Note: the PDK is modified. The flow below ran on IHP SG13G2 with a modified .lib file, in which the cells' delays, pin capacitances and power were randomly rescaled. The results are therefore not those of the original IHP SG13G2. The other PDK files (.lef, .gds, wire RC) are unchanged.

--- src/rtl/fpaa_prog_sequencer.sv ---
// Serializes floating-gate switch programming: latches one target per command,
// settles the decoders/drain enables, fires timed Vinj pulses, then holds and releases.
module fpaa_prog_sequencer #(
  parameter int ROW_BITS = 6,
  parameter int COL_BITS = 5,
  parameter int NUM_ROWS = 12,
  parameter int NUM_COLS = 19,
  parameter int CNT_W    = 8,
  parameter int WID_W    = 12,
  parameter int SETTLE   = 4,
  parameter int GAP      = 2,
  parameter int HOLD     = 2
) (
  input  logic                clk,
  input  logic                reset,
  // Handshake: a command transfers on a rising edge where cmd_valid and
  // cmd_ready are both 1; cmd_ready is high only while idle, so at most one
  // command is in flight and the offered fields are sampled only on that edge.
  input  logic                cmd_valid,
  output logic                cmd_ready,
  input  logic                cmd_island,
  input  logic [ROW_BITS-1:0] cmd_row,
  input  logic [COL_BITS-1:0] cmd_col,
  input  logic [CNT_W-1:0]    cmd_pulses,
  input  logic [WID_W-1:0]    cmd_width,
  input  logic                abort,
  output logic                island_sel,
  output logic [ROW_BITS-1:0] row_addr,
  output logic [COL_BITS-1:0] col_addr,
  output logic                dec_en,
  output logic                drain_sel_en,
  output logic                prog_en,
  output logic                vinj_pulse,
  output logic [CNT_W-1:0]    pulses_done,
  output logic                done,
  output logic                err,
  output logic                busy,
  output logic [2:0]          dbg_state
);

  typedef enum logic [2:0] {
    S_IDLE    = 3'd0,
    S_SETUP   = 3'd1,
    S_PULSE   = 3'd2,
    S_GAP     = 3'd3,
    S_RELEASE = 3'd4,
    S_DONE    = 3'd5,
    S_ERR     = 3'd6
  } state_t;

  // Timer must cover both the pulse width field and the fixed phase lengths.
  localparam int TMR_W = (WID_W > 8) ? WID_W : 8;
  localparam logic [TMR_W-1:0] SETTLE_M1 = TMR_W'(SETTLE - 1);
  localparam logic [TMR_W-1:0] GAP_M1    = TMR_W'(GAP - 1);
  localparam logic [TMR_W-1:0] HOLD_M1   = TMR_W'(HOLD - 1);
  localparam logic [ROW_BITS:0] ROW_LIM  = (ROW_BITS + 1)'(NUM_ROWS);
  localparam logic [COL_BITS:0] COL_LIM  = (COL_BITS + 1)'(NUM_COLS);

  state_t             state;
  logic [TMR_W-1:0]   timer;
  logic [TMR_W-1:0]   lat_wm1;
  logic [CNT_W-1:0]   lat_pulses;
  logic               aborted;

  logic               cmd_legal;
  logic [WID_W-1:0]   cmd_wid_m1;
  logic [CNT_W-1:0]   pd_inc;

  assign cmd_legal  = ({1'b0, cmd_row} < ROW_LIM) && ({1'b0, cmd_col} < COL_LIM);
  // A zero width is stretched to a single-cycle pulse.
  assign cmd_wid_m1 = (cmd_width == '0) ? '0 : cmd_width - 1'b1;
  assign pd_inc     = (pulses_done == '1) ? pulses_done : pulses_done + 1'b1;
  assign dbg_state  = state;

  always_ff @(posedge clk) begin
    if (reset) begin
      state        <= S_IDLE;
      cmd_ready    <= 1'b1;
      busy         <= 1'b0;
      island_sel   <= 1'b0;
      row_addr     <= '0;
      col_addr     <= '0;
      dec_en       <= 1'b0;
      drain_sel_en <= 1'b0;
      prog_en      <= 1'b0;
      vinj_pulse   <= 1'b0;
      pulses_done  <= '0;
      done         <= 1'b0;
      err          <= 1'b0;
      timer        <= '0;
      lat_wm1      <= '0;
      lat_pulses   <= '0;
      aborted      <= 1'b0;
    end else begin
      done <= 1'b0;
      err  <= 1'b0;
      unique case (state)
        S_IDLE: begin
          if (cmd_valid) begin
            cmd_ready   <= 1'b0;
            busy        <= 1'b1;
            pulses_done <= '0;
            aborted     <= 1'b0;
            if (cmd_legal) begin
              island_sel   <= cmd_island;
              row_addr     <= cmd_row;
              col_addr     <= cmd_col;
              lat_pulses   <= cmd_pulses;
              lat_wm1      <= TMR_W'(cmd_wid_m1);
              dec_en       <= 1'b1;
              drain_sel_en <= 1'b1;
              prog_en      <= 1'b1;
              timer        <= SETTLE_M1;
              state        <= S_SETUP;
            end else begin
              err   <= 1'b1;
              state <= S_ERR;
            end
          end
        end

        S_SETUP: begin
          if (abort) begin
            aborted <= 1'b1;
            timer   <= HOLD_M1;
            state   <= S_RELEASE;
          end else if (timer == '0) begin
            if (lat_pulses == '0) begin
              timer <= HOLD_M1;
              state <= S_RELEASE;
            end else begin
              vinj_pulse <= 1'b1;
              timer      <= lat_wm1;
              state      <= S_PULSE;
            end
          end else begin
            timer <= timer - 1'b1;
          end
        end

        S_PULSE: begin
          if (abort) begin
            vinj_pulse <= 1'b0;
            aborted    <= 1'b1;
            timer      <= HOLD_M1;
            state      <= S_RELEASE;
          end else if (timer == '0) begin
            vinj_pulse  <= 1'b0;
            pulses_done <= pd_inc;
            if (pd_inc == lat_pulses) begin
              timer <= HOLD_M1;
              state <= S_RELEASE;
            end else begin
              timer <= GAP_M1;
              state <= S_GAP;
            end
          end else begin
            timer <= timer - 1'b1;
          end
        end

        S_GAP: begin
          if (abort) begin
            aborted <= 1'b1;
            timer   <= HOLD_M1;
            state   <= S_RELEASE;
          end else if (timer == '0) begin
            vinj_pulse <= 1'b1;
            timer      <= lat_wm1;
            state      <= S_PULSE;
          end else begin
            timer <= timer - 1'b1;
          end
        end

        // Pulse is already low here; enables stay up for the hold time.
        S_RELEASE: begin
          if (timer == '0) begin
            dec_en       <= 1'b0;
            drain_sel_en <= 1'b0;
            prog_en      <= 1'b0;
            if (aborted) begin
              err   <= 1'b1;
              state <= S_ERR;
            end else begin
              done  <= 1'b1;
              state <= S_DONE;
            end
          end else begin
            timer <= timer - 1'b1;
          end
        end

        S_DONE, S_ERR: begin
          cmd_ready <= 1'b1;
          busy      <= 1'b0;
          aborted   <= 1'b0;
          state     <= S_IDLE;
        end

        default: begin
          dec_en       <= 1'b0;
          drain_sel_en <= 1'b0;
          prog_en      <= 1'b0;
          vinj_pulse   <= 1'b0;
          cmd_ready    <= 1'b1;
          busy         <= 1'b0;
          state        <= S_IDLE;
        end
      endcase
    end
  end

endmodule

--- config.mk ---
export PLATFORM = ihp-sg13g2
export DESIGN_NAME = fpaa_prog_sequencer
export DESIGN_NICKNAME = d
export VERILOG_FILES = /design/src/rtl/fpaa_prog_sequencer.sv
export SDC_FILE = /design/constraint.sdc
export NUM_CORES = 1
export LEC_CHECK = 0
export ABC_AREA = 0
export BUFFER_PORTS_ARGS = -buffer_cell sg13g2_buf_2
export CELL_PAD_IN_SITES_DETAIL_PLACEMENT = 1
export CELL_PAD_IN_SITES_GLOBAL_PLACEMENT = 2
export CORE_MARGIN = 20
export CORE_UTILIZATION = 30
export CTS_BUF_LIST = sg13g2_buf_4
export CTS_CLUSTER_DIAMETER = 150
export DETAILED_ROUTE_END_ITERATION = 7
export LIB_FILES = /design/modified/sg13g2_stdcell_typ_1p20V_25C.lib
export PLACE_DENSITY_LB_ADDON = 0.1
export SYNTH_ARGS = -nofsm -noshare
export SYNTH_HDL_FRONTEND = slang
export SYNTH_SLANG_ARGS = --single-unit
--- constraint.sdc ---
create_clock -name clk -period 3.7 [get_ports clk]
set_input_delay 0.185 -clock clk [delete_from_list [all_inputs] [get_ports clk]]
set_output_delay 0.185 -clock clk [all_outputs]
set_load 0.05 [all_outputs]
--- ihp-sg13g2_excerpts/config.mk ---
# From ihp-sg13g2/config.mk (excerpt)
# A value set with ?= is a default, which the design's own settings replace.
export DONT_USE_CELLS += \
sg13g2_lgcp_1 \
sg13g2_sighold \
sg13g2_slgcp_1 \
sg13g2_dfrbp_2
export MIN_ROUTING_LAYER    ?= Metal2
export MAX_ROUTING_LAYER    ?= Metal5
--- ihp-sg13g2_excerpts/tech.lef ---
# From ihp-sg13g2/lef/sg13g2_tech.lef (excerpt)
LAYER Metal1
  TYPE ROUTING ;
  DIRECTION HORIZONTAL ;
  PITCH 0.42 ;
  WIDTH 0.16 ;
END Metal1
LAYER Metal2
  TYPE ROUTING ;
  DIRECTION VERTICAL ;
  PITCH 0.48 ;
  WIDTH 0.20 ;
END Metal2
LAYER Metal3
  TYPE ROUTING ;
  DIRECTION HORIZONTAL ;
  PITCH 0.42 ;
  WIDTH 0.20 ;
END Metal3
LAYER Metal4
  TYPE ROUTING ;
  DIRECTION VERTICAL ;
  PITCH 0.48 ;
  WIDTH 0.20 ;
END Metal4
LAYER Metal5
  TYPE ROUTING ;
  DIRECTION HORIZONTAL ;
  PITCH 0.42 ;
  WIDTH 0.20 ;
END Metal5
# From ihp-sg13g2/lef/sg13g2_stdcell.lef (excerpt)
SITE CoreSite
  CLASS CORE ;
  SIZE 0.48 BY 3.78 ;
END CoreSite
--- ihp-sg13g2_excerpts/setRC.tcl ---
# From ihp-sg13g2/setRC.tcl (excerpt)
# Resistance in kohm and capacitance in pF, per um of wire. Final timing uses extracted values instead.
set_layer_rc -layer Metal2 -resistance 2.53519E-03 -capacitance 1.69121E-04
set_layer_rc -layer Metal3 -resistance 1.54329E-03 -capacitance 1.82832E-04
set_layer_rc -layer Metal4 -resistance 6.31424E-04 -capacitance 1.66454E-04
set_layer_rc -layer Metal5 -resistance 6.84051E-04 -capacitance 8.57431E-05
set_wire_rc -signal -resistance 2.07259E-03 -capacitance 1.73072E-04
set_wire_rc -clock -resistance 2.48603E-03 -capacitance 1.44812E-04
--- ihp-sg13g2_excerpts/modified/cells.lib ---
/* Modified .lib (not the original IHP SG13G2 values) */
/* An excerpt, not the whole library; the values are the modified ones that the flow read. Cells:
   for some kinds of gate, the type with the most total area after synthesis (run 1). Some cells of
   the worst setup path after synthesis (run 1) are included. Some of that path's arcs have their
   delay table, with only the index points near the path's slews and loads. Of an arc's conditions,
   only those that set its delay on the path are kept. The other tables are samples, cut to their
   first index points. Other cells, attributes and tables are omitted. */
/* /design/modified/sg13g2_stdcell_typ_1p20V_25C.lib (modified) */
library (sg13g2_stdcell_typ_1p20V_25C) {
  delay_model : table_lookup;
  capacitive_load_unit (1,pf);
  leakage_power_unit : "1pW";
  time_unit : "1ns";
  voltage_unit : "1V";
  nom_voltage : 1.2;
  power_lut_template (POWER_7x7ds1) {
    variable_1 : input_transition_time;
    variable_2 : total_output_net_capacitance;
  }
  lu_table_template (TIMING_DELAY_7x7ds1) {
    variable_1 : input_net_transition;
    variable_2 : total_output_net_capacitance;
  }
  power_lut_template (passive_POWER_7x1ds1) {
    variable_1 : input_transition_time;
  }
  cell (sg13g2_a21oi_1) {
    area : 9.072;
    cell_leakage_power : 72.1205;
    pin (Y) {
      direction : "output";
      function : "!((A1*A2)+B1)";
      timing () {
        related_pin : "A1";
        timing_sense : negative_unate;
        timing_type : combinational;
        cell_rise (TIMING_DELAY_7x7ds1) {
          index_1 ("0.0186, 0.0966");
          index_2 ("0.001, 0.0234");
          values ( \
            "0.0567613, 0.216231", \
            "0.0879038, 0.255506" \
          );
        }
      }
      internal_power () {
        related_pin : "B1";
        rise_power (POWER_7x7ds1) {
          index_1 ("0.0186, 0.0966, 0.174");
          index_2 ("0.001, 0.0234, 0.039");
          values ( \
            "0.00167563, 0.00200996, 0.00197912", \
            "0.00163122, 0.00182401, 0.00185989", \
            "0.00174628, 0.00176681, 0.00181127" \
          );
        }
      }
    }
    pin (A1) {
      direction : "input";
      capacitance : 0.00470172;
    }
    pin (A2) {
      direction : "input";
      capacitance : 0.0047572;
    }
    pin (B1) {
      direction : "input";
      capacitance : 0.00449013;
    }
  }
  cell (sg13g2_and2_1) {
    area : 9.072;
    cell_leakage_power : 72.9333;
    pin (X) {
      direction : "output";
      function : "(A*B)";
    }
    pin (A) {
      direction : "input";
      capacitance : 0.00345788;
    }
    pin (B) {
      direction : "input";
      capacitance : 0.00344912;
    }
  }
  cell (sg13g2_and4_1) {
    area : 14.5152;
    pin (X) {
      direction : "output";
      function : "(A*B*C*D)";
      timing () {
        related_pin : "D";
        timing_sense : positive_unate;
        timing_type : combinational;
        cell_rise (TIMING_DELAY_7x7ds1) {
          index_1 ("0.0186, 0.0966");
          index_2 ("0.001, 0.0234");
          values ( \
            "0.178776, 0.284819", \
            "0.214552, 0.321085" \
          );
        }
      }
    }
    pin (A) {
      direction : "input";
      capacitance : 0.00322289;
    }
    pin (B) {
      direction : "input";
      capacitance : 0.00339427;
    }
    pin (C) {
      direction : "input";
      capacitance : 0.00338802;
    }
    pin (D) {
      direction : "input";
      capacitance : 0.00339884;
    }
  }
  cell (sg13g2_buf_4) {
    area : 14.5152;
    pin (X) {
      direction : "output";
      function : "A";
      timing () {
        related_pin : "A";
        timing_sense : positive_unate;
        timing_type : combinational;
        cell_rise (TIMING_DELAY_7x7ds1) {
          index_1 ("0.0186, 0.0966");
          index_2 ("0.001, 0.0936");
          values ( \
            "0.0644851, 0.13329", \
            "0.102431, 0.172312" \
          );
        }
      }
    }
    pin (A) {
      direction : "input";
      capacitance : 0.0039613;
    }
  }
  cell (sg13g2_buf_8) {
    area : 23.5872;
    cell_leakage_power : 339.418;
    pin (X) {
      direction : "output";
      function : "A";
    }
    pin (A) {
      direction : "input";
      capacitance : 0.00916538;
    }
  }
  cell (sg13g2_dfrbpq_1) {
    area : 48.9888;
    cell_leakage_power : 490.095;
    pin (Q) {
      direction : "output";
      function : "IQ";
      timing () {
        related_pin : "CLK";
        timing_sense : non_unate;
        timing_type : rising_edge;
        cell_rise (TIMING_DELAY_7x7ds1) {
          index_1 ("0.0186, 0.0966");
          index_2 ("0.0234, 0.039, 0.0648");
          values ( \
            "0.194969, 0.233087, 0.296333", \
            "0.228538, 0.266758, 0.329688" \
          );
        }
      }
    }
    pin (CLK) {
      direction : "input";
      capacitance : 0.0034344;
      internal_power () {
        rise_power (passive_POWER_7x1ds1) {
          index_1 ("0.0186, 0.0966, 0.174");
          values ( \
            "0.00784323, 0.00756895, 0.0075877" \
          );
        }
      }
    }
    pin (D) {
      direction : "input";
      capacitance : 0.00176033;
    }
    pin (RESET_B) {
      direction : "input";
      capacitance : 0.00630746;
    }
    ff (IQ,IQN) {
      clear : "RESET_B'";
      clocked_on : "CLK";
      next_state : "D";
    }
  }
  cell (sg13g2_inv_1) {
    area : 5.4432;
    cell_leakage_power : 49.1425;
    pin (Y) {
      direction : "output";
      function : "!(A)";
      timing () {
        related_pin : "A";
        timing_sense : negative_unate;
        timing_type : combinational;
        cell_rise (TIMING_DELAY_7x7ds1) {
          index_1 ("0.0186, 0.0966, 0.174");
          index_2 ("0.001, 0.0234, 0.039");
          values ( \
            "0.0281736, 0.116309, 0.175548", \
            "0.0545718, 0.174509, 0.236109", \
            "0.0677592, 0.220611, 0.289395" \
          );
        }
      }
    }
    pin (A) {
      direction : "input";
      capacitance : 0.00352696;
    }
  }
  cell (sg13g2_mux2_1) {
    area : 18.144;
    cell_leakage_power : 197.071;
    pin (X) {
      direction : "output";
      function : "(!S*A0)+(S*A1)";
      timing () {
        related_pin : "S";
        timing_sense : negative_unate;
        timing_type : combinational;
        when : "(A0 * !A1)";
        cell_rise (TIMING_DELAY_7x7ds1) {
          index_1 ("0.0966, 0.174, 0.3294");
          index_2 ("0.001, 0.0234, 0.039");
          values ( \
            "0.14142, 0.207299, 0.248811", \
            "0.161094, 0.226948, 0.268385", \
            "0.18902, 0.254934, 0.29643" \
          );
        }
      }
    }
    pin (A0) {
      direction : "input";
      capacitance : 0.00283616;
    }
    pin (A1) {
      direction : "input";
      capacitance : 0.0029423;
    }
    pin (S) {
      direction : "input";
      capacitance : 0.00515132;
    }
  }
  cell (sg13g2_nand2_1) {
    area : 7.2576;
    cell_leakage_power : 47.1224;
    pin (Y) {
      direction : "output";
      function : "!(A*B)";
      internal_power () {
        related_pin : "B";
        rise_power (POWER_7x7ds1) {
          index_1 ("0.0186, 0.0966, 0.174");
          index_2 ("0.001, 0.0234, 0.039");
          values ( \
            "0.00143861, 0.00154742, 0.00152922", \
            "0.00132611, 0.00144703, 0.00145086", \
            "0.0014119, 0.00140155, 0.00142892" \
          );
        }
      }
    }
    pin (A) {
      direction : "input";
      capacitance : 0.00378057;
    }
    pin (B) {
      direction : "input";
      capacitance : 0.00390134;
    }
  }
  cell (sg13g2_nand3_1) {
    area : 9.072;
    pin (Y) {
      direction : "output";
      function : "!(A*B*C)";
      timing () {
        related_pin : "B";
        timing_sense : negative_unate;
        timing_type : combinational;
        cell_fall (TIMING_DELAY_7x7ds1) {
          index_1 ("0.0186, 0.0966, 0.174");
          index_2 ("0.001, 0.0234");
          values ( \
            "0.0533148, 0.188643", \
            "0.0793009, 0.223065", \
            "0.0964369, 0.254611" \
          );
        }
      }
    }
    pin (A) {
      direction : "input";
      capacitance : 0.0037725;
    }
    pin (B) {
      direction : "input";
      capacitance : 0.00394243;
    }
    pin (C) {
      direction : "input";
      capacitance : 0.00390271;
    }
  }
  cell (sg13g2_nor2_1) {
    area : 7.2576;
    cell_leakage_power : 48.0956;
    pin (Y) {
      direction : "output";
      function : "!(A+B)";
      timing () {
        related_pin : "A";
        timing_sense : negative_unate;
        timing_type : combinational;
        cell_rise (TIMING_DELAY_7x7ds1) {
          index_1 ("0.0186, 0.0966, 0.174");
          index_2 ("0.001, 0.0234");
          values ( \
            "0.0411089, 0.169459", \
            "0.0642984, 0.199959", \
            "0.0768986, 0.226572" \
          );
        }
      }
    }
    pin (A) {
      direction : "input";
      capacitance : 0.00337515;
    }
    pin (B) {
      direction : "input";
      capacitance : 0.00324016;
    }
  }
  cell (sg13g2_o21ai_1) {
    area : 9.072;
    cell_leakage_power : 101.312;
    pin (Y) {
      direction : "output";
      function : "!((A1+A2)*B1)";
      timing () {
        related_pin : "A1";
        timing_sense : negative_unate;
        timing_type : combinational;
        cell_rise (TIMING_DELAY_7x7ds1) {
          index_1 ("0.0186, 0.0966");
          index_2 ("0.001, 0.0234");
          values ( \
            "0.0588205, 0.196792", \
            "0.0839065, 0.225308" \
          );
        }
      }
    }
    pin (A1) {
      direction : "input";
      capacitance : 0.0043493;
    }
    pin (A2) {
      direction : "input";
      capacitance : 0.00430937;
    }
    pin (B1) {
      direction : "input";
      capacitance : 0.00414042;
    }
  }
  cell (sg13g2_or2_1) {
    area : 9.072;
    cell_leakage_power : 87.3202;
    pin (X) {
      direction : "output";
      function : "(A+B)";
    }
    pin (A) {
      direction : "input";
      capacitance : 0.0033575;
    }
    pin (B) {
      direction : "input";
      capacitance : 0.00312408;
    }
  }
  cell (sg13g2_or4_1) {
    area : 14.5152;
    pin (X) {
      direction : "output";
      function : "(A+B+C+D)";
      timing () {
        related_pin : "D";
        timing_sense : positive_unate;
        timing_type : combinational;
        cell_fall (TIMING_DELAY_7x7ds1) {
          index_1 ("0.0186, 0.0966, 0.174, 0.3294");
          index_2 ("0.001, 0.0234, 0.039");
          values ( \
            "0.15901, 0.257006, 0.304349", \
            "0.188231, 0.286627, 0.33354", \
            "0.215319, 0.314166, 0.361424", \
            "0.258507, 0.35913, 0.406712" \
          );
        }
      }
    }
    pin (A) {
      direction : "input";
      capacitance : 0.00351948;
    }
    pin (B) {
      direction : "input";
      capacitance : 0.00339612;
    }
    pin (C) {
      direction : "input";
      capacitance : 0.00335157;
    }
    pin (D) {
      direction : "input";
      capacitance : 0.00323991;
    }
  }
  cell (sg13g2_tiehi) {
    area : 7.2576;
    cell_leakage_power : 40.6463;
    pin (L_HI) {
      direction : "output";
      function : "1";
    }
  }
  cell (sg13g2_xnor2_1) {
    area : 14.5152;
    cell_leakage_power : 149.971;
    pin (Y) {
      direction : "output";
      function : "!(A^B)";
      timing () {
        related_pin : "A";
        timing_sense : non_unate;
        timing_type : combinational;
        cell_rise (TIMING_DELAY_7x7ds1) {
          index_1 ("0.0186, 0.0966");
          index_2 ("0.001, 0.0234, 0.039");
          values ( \
            "0.0728908, 0.249796, 0.370305", \
            "0.109797, 0.292901, 0.413898" \
          );
        }
      }
    }
    pin (A) {
      direction : "input";
      capacitance : 0.00860134;
    }
    pin (B) {
      direction : "input";
      capacitance : 0.00778511;
    }
  }
}
(results with the modified .lib)
* Use of the excerpt's cells after synthesis (run 1)
Cells by type:
- dfrbpq_1 | count 62, area of all instances 3037.3 um^2
- a21oi_1 | count 60, area of all instances 544.3 um^2
- nand2_1 | count 68, area of all instances 493.5 um^2
- o21ai_1 | count 42, area of all instances 381.0 um^2
- buf_8 | count 10, area of all instances 235.9 um^2
- nand3_1 | count 23, area of all instances 208.7 um^2
- nor2_1 | count 28, area of all instances 203.2 um^2
- and2_1 | count 17, area of all instances 154.2 um^2
- xnor2_1 | count 6, area of all instances 87.1 um^2
- inv_1 | count 12, area of all instances 65.3 um^2
- buf_4 | count 4, area of all instances 58.1 um^2
- mux2_1 | count 3, area of all instances 54.4 um^2
- or2_1 | count 6, area of all instances 54.4 um^2
- and4_1 | count 3, area of all instances 43.5 um^2
- or4_1 | count 2, area of all instances 29.0 um^2
- tiehi | count 1, area of all instances 7.3 um^2
- types not in the excerpt (25) | count 159, area of all instances 1875.4 um^2
- all cells | count 506, area of all instances 7532.7 um^2

* Slew, load and delay along the worst setup path after synthesis (run 1)
Ideal clock, no wire load.
Launch: path kind register to register, clock arrival at the launching flip-flop 0.0000 ns
Arcs:
- dfrbpq_1 | arc CLK to Q, edge in and out rise to rise, input transition 0.0000 ns, fanout 2, load 0.0593 pF, arc delay 0.2749 ns, output arrival 0.2749 ns
- buf_8 | arc A to X, edge in and out rise to rise, input transition 0.2174 ns, fanout 5, load 0.0288 pF, arc delay 0.1272 ns, output arrival 0.4021 ns
- and4_1 | arc D to X, edge in and out rise to rise, input transition 0.0335 ns, fanout 1, load 0.0041 pF, arc delay 0.2004 ns, output arrival 0.6025 ns
- buf_4 | arc A to X, edge in and out rise to rise, input transition 0.0613 ns, fanout 7, load 0.0277 pF, arc delay 0.1053 ns, output arrival 0.7078 ns
- nand3_1 | arc B to Y, edge in and out rise to fall, input transition 0.0418 ns, fanout 4, load 0.0186 pF, arc delay 0.1695 ns, output arrival 0.8773 ns
- mux2_1 | arc S to X, edge in and out fall to rise, input transition 0.1772 ns, fanout 1, load 0.0038 pF, arc delay 0.1699 ns, output arrival 1.0472 ns
- nand4_1 | arc A to Y, edge in and out rise to fall, input transition 0.0356 ns, fanout 2, load 0.0090 pF, arc delay 0.1276 ns, output arrival 1.1749 ns
- or4_1 | arc D to X, edge in and out fall to fall, input transition 0.1423 ns, fanout 1, load 0.0048 pF, arc delay 0.2207 ns, output arrival 1.3956 ns
- a21oi_1 | arc A1 to Y, edge in and out fall to rise, input transition 0.0550 ns, fanout 1, load 0.0018 pF, arc delay 0.0767 ns, output arrival 1.4723 ns
At the end point: arrival time 1.4723 ns, required time 3.5870 ns, path slack 2.1147 ns

(results with the modified .lib)
==> results of run 1 <==
[path summary, 6_finish.rpt]
| path | endpoint | slack, ps | depth (start not counted) |
|---|---|---|---|
| hold reg to reg | row_addr[4] | 270 | 1 |
| setup / recovery | timer[3] | 1590 | 7 |
| hold / removal | lat_pulses[4] | 100 | 3 |
| setup reg to reg | pulses_done[1] | 1720 | 6 |
[power by group through the flow]
stage / clock (uW) / combinational (uW) / sequential (uW)
floorplan: 0 / 840 / 824
global placement: 0 / 969 / 798
detailed placement: 0 / 965 / 802
CTS: 401 / 969 / 794
global route: 431 / 1070 / 802
finish: 385 / 965 / 793
[flip-flops by register name, summed over array words and instances, names as in the netlist]
signal,count
cmd_ready,1
lat_pulses,8
row_addr,6
prog_en,1
vinj_pulse,1
done,1
dbg_state,3
timer,12
col_addr,5
busy,1
err,1
lat_wm1,12
island_sel,1
aborted,1
pulses_done,8
[cell families after synthesis]
| family | Yosys count |
|---|---|
| muxes | 3 |
| buffers and inverters | 61 |
| DFF | 62 |
| xor gates and xnor gates | 11 |
| other | 1 |
| and+or+nand+nor | 223 |
| AOI/OAI and AO/OA | 145 |
[cell usage in the layout (no fill, tap or decap), types with 4 or more instances in the layout]
cell type,instances
a22oi_1,18
nor2_1,28
buf_1,35
nand2b_1,13
nand3b_1,4
nor2_2,5
tiehi,62
nand4_1,8
xor2_1,5
o21ai_1,42
nor2b_1,10
nor4_1,4
dfrbpq_1,62
nor3_1,17
a21oi_1,60
and2_1,17
a21o_1,5
nand3_1,23
nand2_1,68
nor4_2,6
a221oi_1,16
or2_1,6
buf_4,17
inv_1,14
buf_2,66
xnor2_1,6
[worst max-delay path: cells and delay by family]
kind / cells / cell delay, ps
compound gates: 3 / 1090
buf+inv: 1 / 60
simple gates: 3 / 930
[through the flow]
step / cell area, um2 / hold slack (ps)
after CTS: 8415 / 78.88
after global placement: 8158 / 264.5
after global routing: 8415 / 68.32
after detailed placement: 8158 / 266.0
after floorplan: 7976 / 261.2
final: 8415 / 99.56
[routing by layer]
layer   wire (um)  share of wire  vias up  global-route usage
Metal1          -              -     2028                   -
Metal2       8630           0.47     1796              0.1442
Metal3       9350           0.51       49              0.1191
Metal4        228          0.013        0                   0
Metal5          0              0        -                   0
[area by class of cell]
type / count / area share
tie: 62 / 0.05347
inverter: 14 / 0.01121
clock buffer: 17 / 0.02932
timing repair buffer: 101 / 0.1013
clock inverter: 2 / 0.001294
multi-input combinational: 382 / 0.4424
sequential: 62 / 0.3609
==> run summary, run 1 <==
Worst slew margin - 0.7403
CTS tree - built
Gr usage total - 0.06526
Crit-path max cell delay - 710 ps
PwrDens - 254.7 mW/mm2
Area share of xor/xnor cells in the synthesized design - 0.02120
Placed Cells incl. Taps - 621
Final RePlAce weighted congestion - 0.5412
Syn Area/Cell - 14.89 um2
Post-CTS Setup Bufs - 0
Slew Viols, Final - 0
Vias in the first global route - 4282
RSZ-0062 raised after global routing - no
CP Capture Type - flop
Compound-Gate Fraction of Synth Area - 0.1957
Fillers - 1854
Crit-path cells - buf_2 > or2_1 > o21ai_1 > nand3_1 > a22oi_1 > nand2_2 > o21ai_1
Largest family of logic cells by synthesized area - simple AND/OR/NAND/NOR gates
CP Launch Point - cmd_col[2]
Final ANT Viol Nets - 0
Port bufs - 66
DIE WIDTH - 198.5 um
Cts hold-fix bufs - 0
Root buffer cell - buf_4
DR pass1 iterations - 4
Worst EP arrival - 2260 ps
Finished Layout Cells - 640
Outcome - finished, violations left
Die area - 0.03939 mm2
Seq/Total Area, Yosys - 0.4032
Pre-CTS setup slack - 1312 ps
Largest net degree at the start of global routing - 17
Area growth syn-to-layout - 11.71%
Post-synth top flop - dfrbpq_1
Worst Path Class, Setup - in2reg
Register area - 0.003037 mm2
Core Area - 0.02447 mm2
Max clock buf depth - 2
WL/cell - 28.45 um
Slowest-stage cell, CP - a22oi_1
Top-count cell post-synth - nand2_1
Cell area after synthesis - 0.007533 mm2
Area share of the largest cell type after synthesis - 0.4032
Final WL - 18.21 mm
Drc violations - 0
Setup ws final - 1588 ps
Max-fanout violation count - 1
Final setup violation count - 0
Worst-path clk slew - 40 ps
Synth area leader - dfrbpq_1
Worst Path Max Fanout - 8
Clock Skew - 6.954 ps
Final period util - 0.5708
Failing checks - max-fanout violations
Synth warn - 1
Share of layout cells above drive strength 1 - 0.1688
Vias per Instance - 6.052
CTS Buf Count - 17
Most used cell, CP - o21ai_1
Worst Hold Launch - cmd_pulses[4]
Final core utilization - 0.3438
Comb pwr share - 0.450
Hold Crit Class - in2reg
Most area-consuming cells after synthesis - dfrbpq_1, a21oi_1, nand2_1
Ports - 67
Die height - 198.5 um
Initial antenna violation count - 0
Final Hold Fails - 0
Clk Latency, worst-skew pair - 270 ps
Mux share of post-synthesis cell area - 0.007226
Resized Gates After CTS - 0
Tmin final - 2112 ps
Sw Pwr - 942.3 uW
Antenna cell count - 0
Initial Util - 0.3078
H-tree depth - 4
Iter 0 DRT Violations - 133
TritonCTS Sinks - 62
Hpwl dp - 14.75 mm
Simple-gate portion of the synthesized area - 0.2700
Reg2reg start - timer[0]
Count of cell types in the netlist - 41
Most frequent cells after synthesis - nand2_1, dfrbpq_1, a21oi_1, o21ai_1, nor2_1
Leakage - 0.6797 uW
Post-Syn Instances - 506
Design Power - 2143 uW
Clock power frac - 0.180
Cell Int Power - 1200 uW
Footprint of the multi-input gates - 0.003723 mm2
Required @ worst endpoint - 3850 ps
Fmax - 0.4735 GHz
#FFs+latches synth - 62
Final nets - 676
Max VDD drop - 2.951 mV
Max Cap Viol - 0
Switch share - 0.4396
Seq pwr share - 0.370
Overflow after GRT - 0
Tapcell Cnt - 0
Via count - 3873
Setup tns final - 0 ps
Row count - 41
First-pass GRT wire length - 28.81 mm
Tightest Pin Transition - 651.2 ps
Crit start category - primary input
Note: power is estimated with default switching activity, not from simulation.
==> run 2: changes to the inputs <==
==> constraint.sdc (replaced) <==
create_clock -name clk -period 2.05 [get_ports clk]
set_input_delay 0.1025 -clock clk [delete_from_list [all_inputs] [get_ports clk]]
set_output_delay 0.1025 -clock clk [all_outputs]
set_load 0.05 [all_outputs]
(results with the modified .lib)
==> run 2 against run 1 <==
The run still ends with max-fanout violations unresolved. Clock skew increased by 3.4 ps. Sequential cell count is the same. Global-route usage decreased by 0.14 points. Clock power increased by 84%. Hold slack worse by 75 ps. Via count grew 0.21%. Critical path depth shrank 1. Combinational power up 82%. First-iteration DRC count rose by 14%. Design area increased by 1.2%. Utilization up 0.42 points.
==> run summary, run 2 (synthesis results as in run 1) <==
Final setup violation count - 0 (unchanged)
Final period util - 0.8745
Footprint of the multi-input gates - 0.003723 mm2 (unchanged)
CP Capture Type - flop
Max VDD drop - 8.019 mV (+170%)
DIE WIDTH - 198.5 um (unchanged)
Port bufs - 66 (unchanged)
Resized Gates After CTS - 0 (unchanged)
H-tree depth - 4 (unchanged)
Slowest-stage cell, CP - and4_1
Area growth syn-to-layout - 13.08%
Clock Skew - 10.39 ps (+3.440 ps)
Die area - 0.03939 mm2 (unchanged)
Row count - 41 (unchanged)
Crit-path cells - and4_1 > nand3_1 > mux2_1 > nand4_1 > or4_1 > a21oi_1
Hpwl dp - 14.48 mm (-1.9%)
DR pass1 iterations - 4 (unchanged)
Required @ worst endpoint - 2200 ps (-1650 ps)
Worst Path Class, Setup - reg2reg
Worst-path clk slew - 40 ps (about the same)
First-pass GRT wire length - 28.50 mm (-1.1%)
Initial Util - 0.3078 (unchanged)
Leakage - 0.6762 uW (-0.52%)
RSZ-0062 raised after global routing - no
Max-fanout violation count - 1 (unchanged)
Final RePlAce weighted congestion - 0.5441 (+0.54%)
Fmax - 0.5578 GHz
Worst Hold Slack - 24.80 ps (-74.76 ps)
CTS Buf Count - 17 (unchanged)
Die height - 198.5 um (unchanged)
Worst Path Max Fanout - 8 (unchanged)
CP bufs+invs - 0 (-1)
Clk Latency, worst-skew pair - 270 ps (about the same)
GRT Metal2 Usage - 0.1379 (-0.006369)
Design Power - 3913 uW (+83%)
Root buffer cell - buf_4
Fillers - 1838 (-0.86%)
Metal4 usage - 0 (unchanged)
Cts hold-fix bufs - 3 (+3)
Tmin final - 1793 ps
Overflow after GRT - 0 (unchanged)
Share of layout cells above drive strength 1 - 0.1744 (+0.005633)
Core Area - 0.02447 mm2 (unchanged)
Crit-path max cell delay - 400 ps (-310 ps)
Final nets - 684 (+1.2%)
Ports - 67 (unchanged)
Vias in the first global route - 4380 (+2.3%)
Antenna cell count - 0 (unchanged)
Post-CTS Setup Bufs - 0 (unchanged)
Worst EP arrival - 1950 ps (-310 ps)
Setup ws final - 257.2 ps (-1331 ps)
Final ANT Viol Nets - 0 (unchanged)
Crit start category - flop
Final core utilization - 0.3481 (+0.004225)
Worst slew margin - 0.8395 (+0.09920)
Iter 0 DRT Violations - 152 (+14%)
Register area - 0.003037 mm2 (unchanged)
CP top delay family - simple AND/OR/NAND/NOR gates
Tightest Pin Transition - 402.5 ps (-248.7 ps)
Largest net degree at the start of global routing - 17 (unchanged)
Max Cap Viol - 0 (unchanged)
Commonest non-fill, non-tap cells in the layout - buf_2, nand2_1, dfrbpq_1, tiehi, a21oi_1
PwrDens - 459.3 mW/mm2 (+80%)
Via count - 3881 (+0.21%)
Vias per Instance - 5.989 (-1.0%)
Most common cell after layout, fill and taps aside - buf_2
Largest regs - lat_wm1: 12 flops, timer: 12 flops
Pre-CTS setup slack - 283.8 ps (-1028 ps)
Setup tns final - 0 ps (unchanged)
Slew Viols, Final - 0 (unchanged)
Max clock buf depth - 2 (unchanged)
Most Crowded Layer GR - Metal2
Final Hold Fails - 0 (unchanged)
CTS tree - built
Outcome - finished, violations left
TritonCTS Sinks - 62 (unchanged)
WL/cell - 27.96 um (-1.7%)
Drc violations - 0 (unchanged)
Final WL - 18.12 mm (-0.52%)
Tapcell Cnt - 0 (unchanged)
Gr usage total - 0.06389 (-0.001367)
Metal3 usage - 0.1192 (about the same)
Failing checks - max-fanout violations
Hold Crit Class - in2reg
Initial antenna violation count - 0 (unchanged)
==> run 2: final timing paths <==
path | start | end | slack [ps] | depth (start not counted)
hold / removal | cmd_col[2] | col_addr[2] | 20 | 3
setup reg to reg | pulses_done[1] | dbg_state[2] | 260 | 6
hold reg to reg | row_addr[4] | row_addr[4] | 280 | 1
setup / recovery | pulses_done[1] | dbg_state[2] | 260 | 6
==> run 2: metrics by stage <==
step	cells	instance area [um2]
6_report	648	8519
5_1_grt	648	8519
4_1_cts	647	8502
3_5_place_dp	625	8196
2_1_floorplan	567	7976
3_3_place_gp	625	8196
==> run 2: worst reg2reg max path, stage delays in order (launching register included) <==
cell and delay [ps]:
dfrbpq_1 260, and4_1 400, nand3_1 320, mux2_1 200
nand4_1 150, or4_1 260, a21oi_1 90
==> run 2: per-layer routing <==
layer   wire [um]  vias to the layer above
Metal1          -                     2047
Metal4        130                        0
Metal2       8590                     1800
Metal5          0                        -
Metal3       9394                       34
==> run 2: area by class of cell <==
cell class,count,share of cell area
tie,62,0.05282
sequential,62,0.3565
multi-input combinational,382,0.4371
inverter,14,0.01108
clock inverter,2,0.001278
clock buffer,17,0.02897
timing repair buffer,109,0.1122
==> run 2: where the power goes <==
group | switching, uW | internal, uW
combinational | 1240 | 520
sequential | 127 | 1310
clock | 343 | 364
total | 1710 | 2200
==> run 3: changes to the inputs <==
--- a/config.mk
+++ b/config.mk
@@ -9,6 +9,7 @@
 export BUFFER_PORTS_ARGS = -buffer_cell sg13g2_buf_2
 export CELL_PAD_IN_SITES_DETAIL_PLACEMENT = 1
 export CELL_PAD_IN_SITES_GLOBAL_PLACEMENT = 2
+export CORE_ASPECT_RATIO = 0.9
 export CORE_MARGIN = 20
 export CORE_UTILIZATION = 30
 export CTS_BUF_LIST = sg13g2_buf_4
(results with the modified .lib)
==> run 3 against run 2 <==
The run still ends with max-fanout violations unresolved. Routed wire length is 2.3% higher. Combinational power hardly changed. Clock skew is 1.7 ps higher. Via count hardly changed. Design area is 0.75% higher. Non-clock buffer count is 5 higher.
==> run summary, run 3 (synthesis results as in run 1) <==
Max VDD drop - 6.535 mV (-19%)
Die height - 190.3 um (-4.1%)
Hold Crit Class - in2reg
Port bufs - 66 (unchanged)
WL/cell - 28.37 um (+1.5%)
Final Hold Fails - 0 (unchanged)
Final ANT Viol Nets - 0 (unchanged)
Worst slew margin - 0.8617 (+0.02216)
Reg2Reg Capture Point - dbg_state[2]
Via count - 3884 (+0.077%)
Failing checks - max-fanout violations
Tightest Pin Transition - 346.9 ps (-55.57 ps)
Worst Path Max Fanout - 8 (unchanged)
Root buffer cell - buf_4
Max clock buf depth - 2 (unchanged)
Tapcell Cnt - 0 (unchanged)
Iter 0 DRT Violations - 218 (+43%)
CP Launch Point - pulses_done[1]
Vias in the first global route - 4337 (-0.98%)
Core Area - 0.02455 mm2 (+0.33%)
Max-fanout violation count - 1 (unchanged)
Final setup violation count - 0 (unchanged)
First-pass GRT wire length - 28.69 mm (+0.68%)
Worst reg2reg path depth - 6 (unchanged)
Ports - 67 (unchanged)
Overflow after GRT - 0 (unchanged)
Row count - 39 (-4.9%)
Initial antenna violation count - 0 (unchanged)
Leakage - 0.6760 uW (about the same)
Fillers - 1854 (+0.87%)
R2R Setup Slk - 240 ps (-20 ps)
Initial Util - 0.3068 (-0.001001)
Fmax - 0.5531 GHz (-0.84%)
Crit start category - flop
H-tree depth - 4 (unchanged)
Hpwl dp - 14.71 mm (+1.6%)
Antenna cell count - 0 (unchanged)
PwrDens - 456.9 mW/mm2 (-0.52%)
Vias per Instance - 5.948 (-0.69%)
Crit path capture - dbg_state[2]
Tmin final - 1808 ps (+15.13 ps)
Clock Skew - 12.09 ps (+1.694 ps)
CTS Buf Count - 17 (unchanged)
Post-CTS Setup Bufs - 0 (unchanged)
Drc violations - 0 (unchanged)
Required @ worst endpoint - 2220 ps (+20 ps)
Die area - 0.03941 mm2 (about the same)
DIE WIDTH - 207.0 um (+4.3%)
Slew Viols, Final - 0 (unchanged)
Clk Latency, worst-skew pair - 280 ps (about the same)
Worst-path clk slew - 50 ps (about the same)
DR pass1 iterations - 4 (unchanged)
Outcome - finished, violations left
Largest regs - lat_wm1: 12 flops, timer: 12 flops
Area growth syn-to-layout - 13.92%
Worst EP arrival - 1970 ps (+20 ps)
Most common cell after layout, fill and taps aside - nand2_1
Commonest non-fill, non-tap cells in the layout - nand2_1, buf_2, dfrbpq_1, tiehi, a21oi_1
Footprint of the multi-input gates - 0.003723 mm2 (unchanged)
Worst Path Class, Setup - reg2reg
Max Cap Viol - 0 (unchanged)
CTS tree - built
Largest net degree at the start of global routing - 17 (unchanged)
Final RePlAce weighted congestion - 0.5426 (-0.28%)
Share of layout cells above drive strength 1 - 0.1685 (-0.005929)
Final period util - 0.8819 (+0.007382)
Gr usage total - 0.06482 (+0.0009304)
RSZ-0062 raised after global routing - no
Final core utilization - 0.3495 (+0.001455)
TritonCTS Sinks - 62 (unchanged)
CP Capture Type - flop
Final WL - 18.53 mm (+2.3%)
Register area - 0.003037 mm2 (unchanged)
Final nets - 689 (+0.73%)
Setup tns final - 0 ps (unchanged)
Reg2reg start - pulses_done[1]
## run 3: cell types whose count changed in the layout (fill, tap and decap cells not counted)
cell           delta
buf_2             -4
buf_4             +1
dlygate4sd3_1     +3
buf_1             +5
## run 3: worst min path at each step
stage	from	end	slack, ps	cells past startpoint
after floorplan	cmd_col[0]	col_addr[0]	220	2
after global placement	row_addr[5]	row_addr[5]	260	1
after detailed placement	row_addr[5]	row_addr[5]	270	1
after CTS	cmd_pulses[3]	lat_pulses[3]	0.4	3
after global routing	cmd_pulses[0]	lat_pulses[0]	1	3
final	cmd_pulses[2]	lat_pulses[2]	20	3
## run 3: through the flow
step	cells	setup slack, ps	total power (uW)	hold slack (ps)	area, um2
2_1_floorplan	567	464.7	3004	223.9	7976
3_3_place_gp	627	279.9	3198	262.4	8210
3_5_place_dp	627	262.7	3206	265.1	8210
4_1_cts	646	243.5	3945	0.3554	8468
5_1_grt	653	133.6	4194	1.324	8582
6_report	653	242.0	3921	24.63	8582
## run 3: cell type report
cell class | instances | area share
Multi-Input combinational cell | 382 | 0.4338
Sequential cell | 62 | 0.3539
Timing Repair Buffer | 114 | 0.1188
Tie cell | 62 | 0.05243
Clock buffer | 17 | 0.02875
Inverter | 14 | 0.01099
Clock inverter | 2 | 0.001268
## run 3: metal layers
metal   share of wire  GRT usage  wire, um  up-vias
Metal1              -          -         -     2062
Metal2           0.47     0.1381      8733     1782
Metal5              0          0         0        -
Metal4         0.0098          0       181        0
Metal3           0.52     0.1221      9612       40
## run 3: power breakdown
part           switching (uW)  internal (uW)
clock                     350            364
sequential                138           1310
combinational            1230            520
## run 3: worst max-delay path, stage by stage, from the launching register on
cell,delay [ps]
dfrbpq_1,270
and4_1,400
nand3_1,310
mux2_1,190
nand4_1,170
or4_1,260
a21oi_1,90
## run 3: repair_timing
item / CTS / global route
endpoints found under the setup margin: 0 / 0
hold endpoints to repair: 0 / 7
gates resized for setup: 0 / 0
hold buffers: 0 / 7
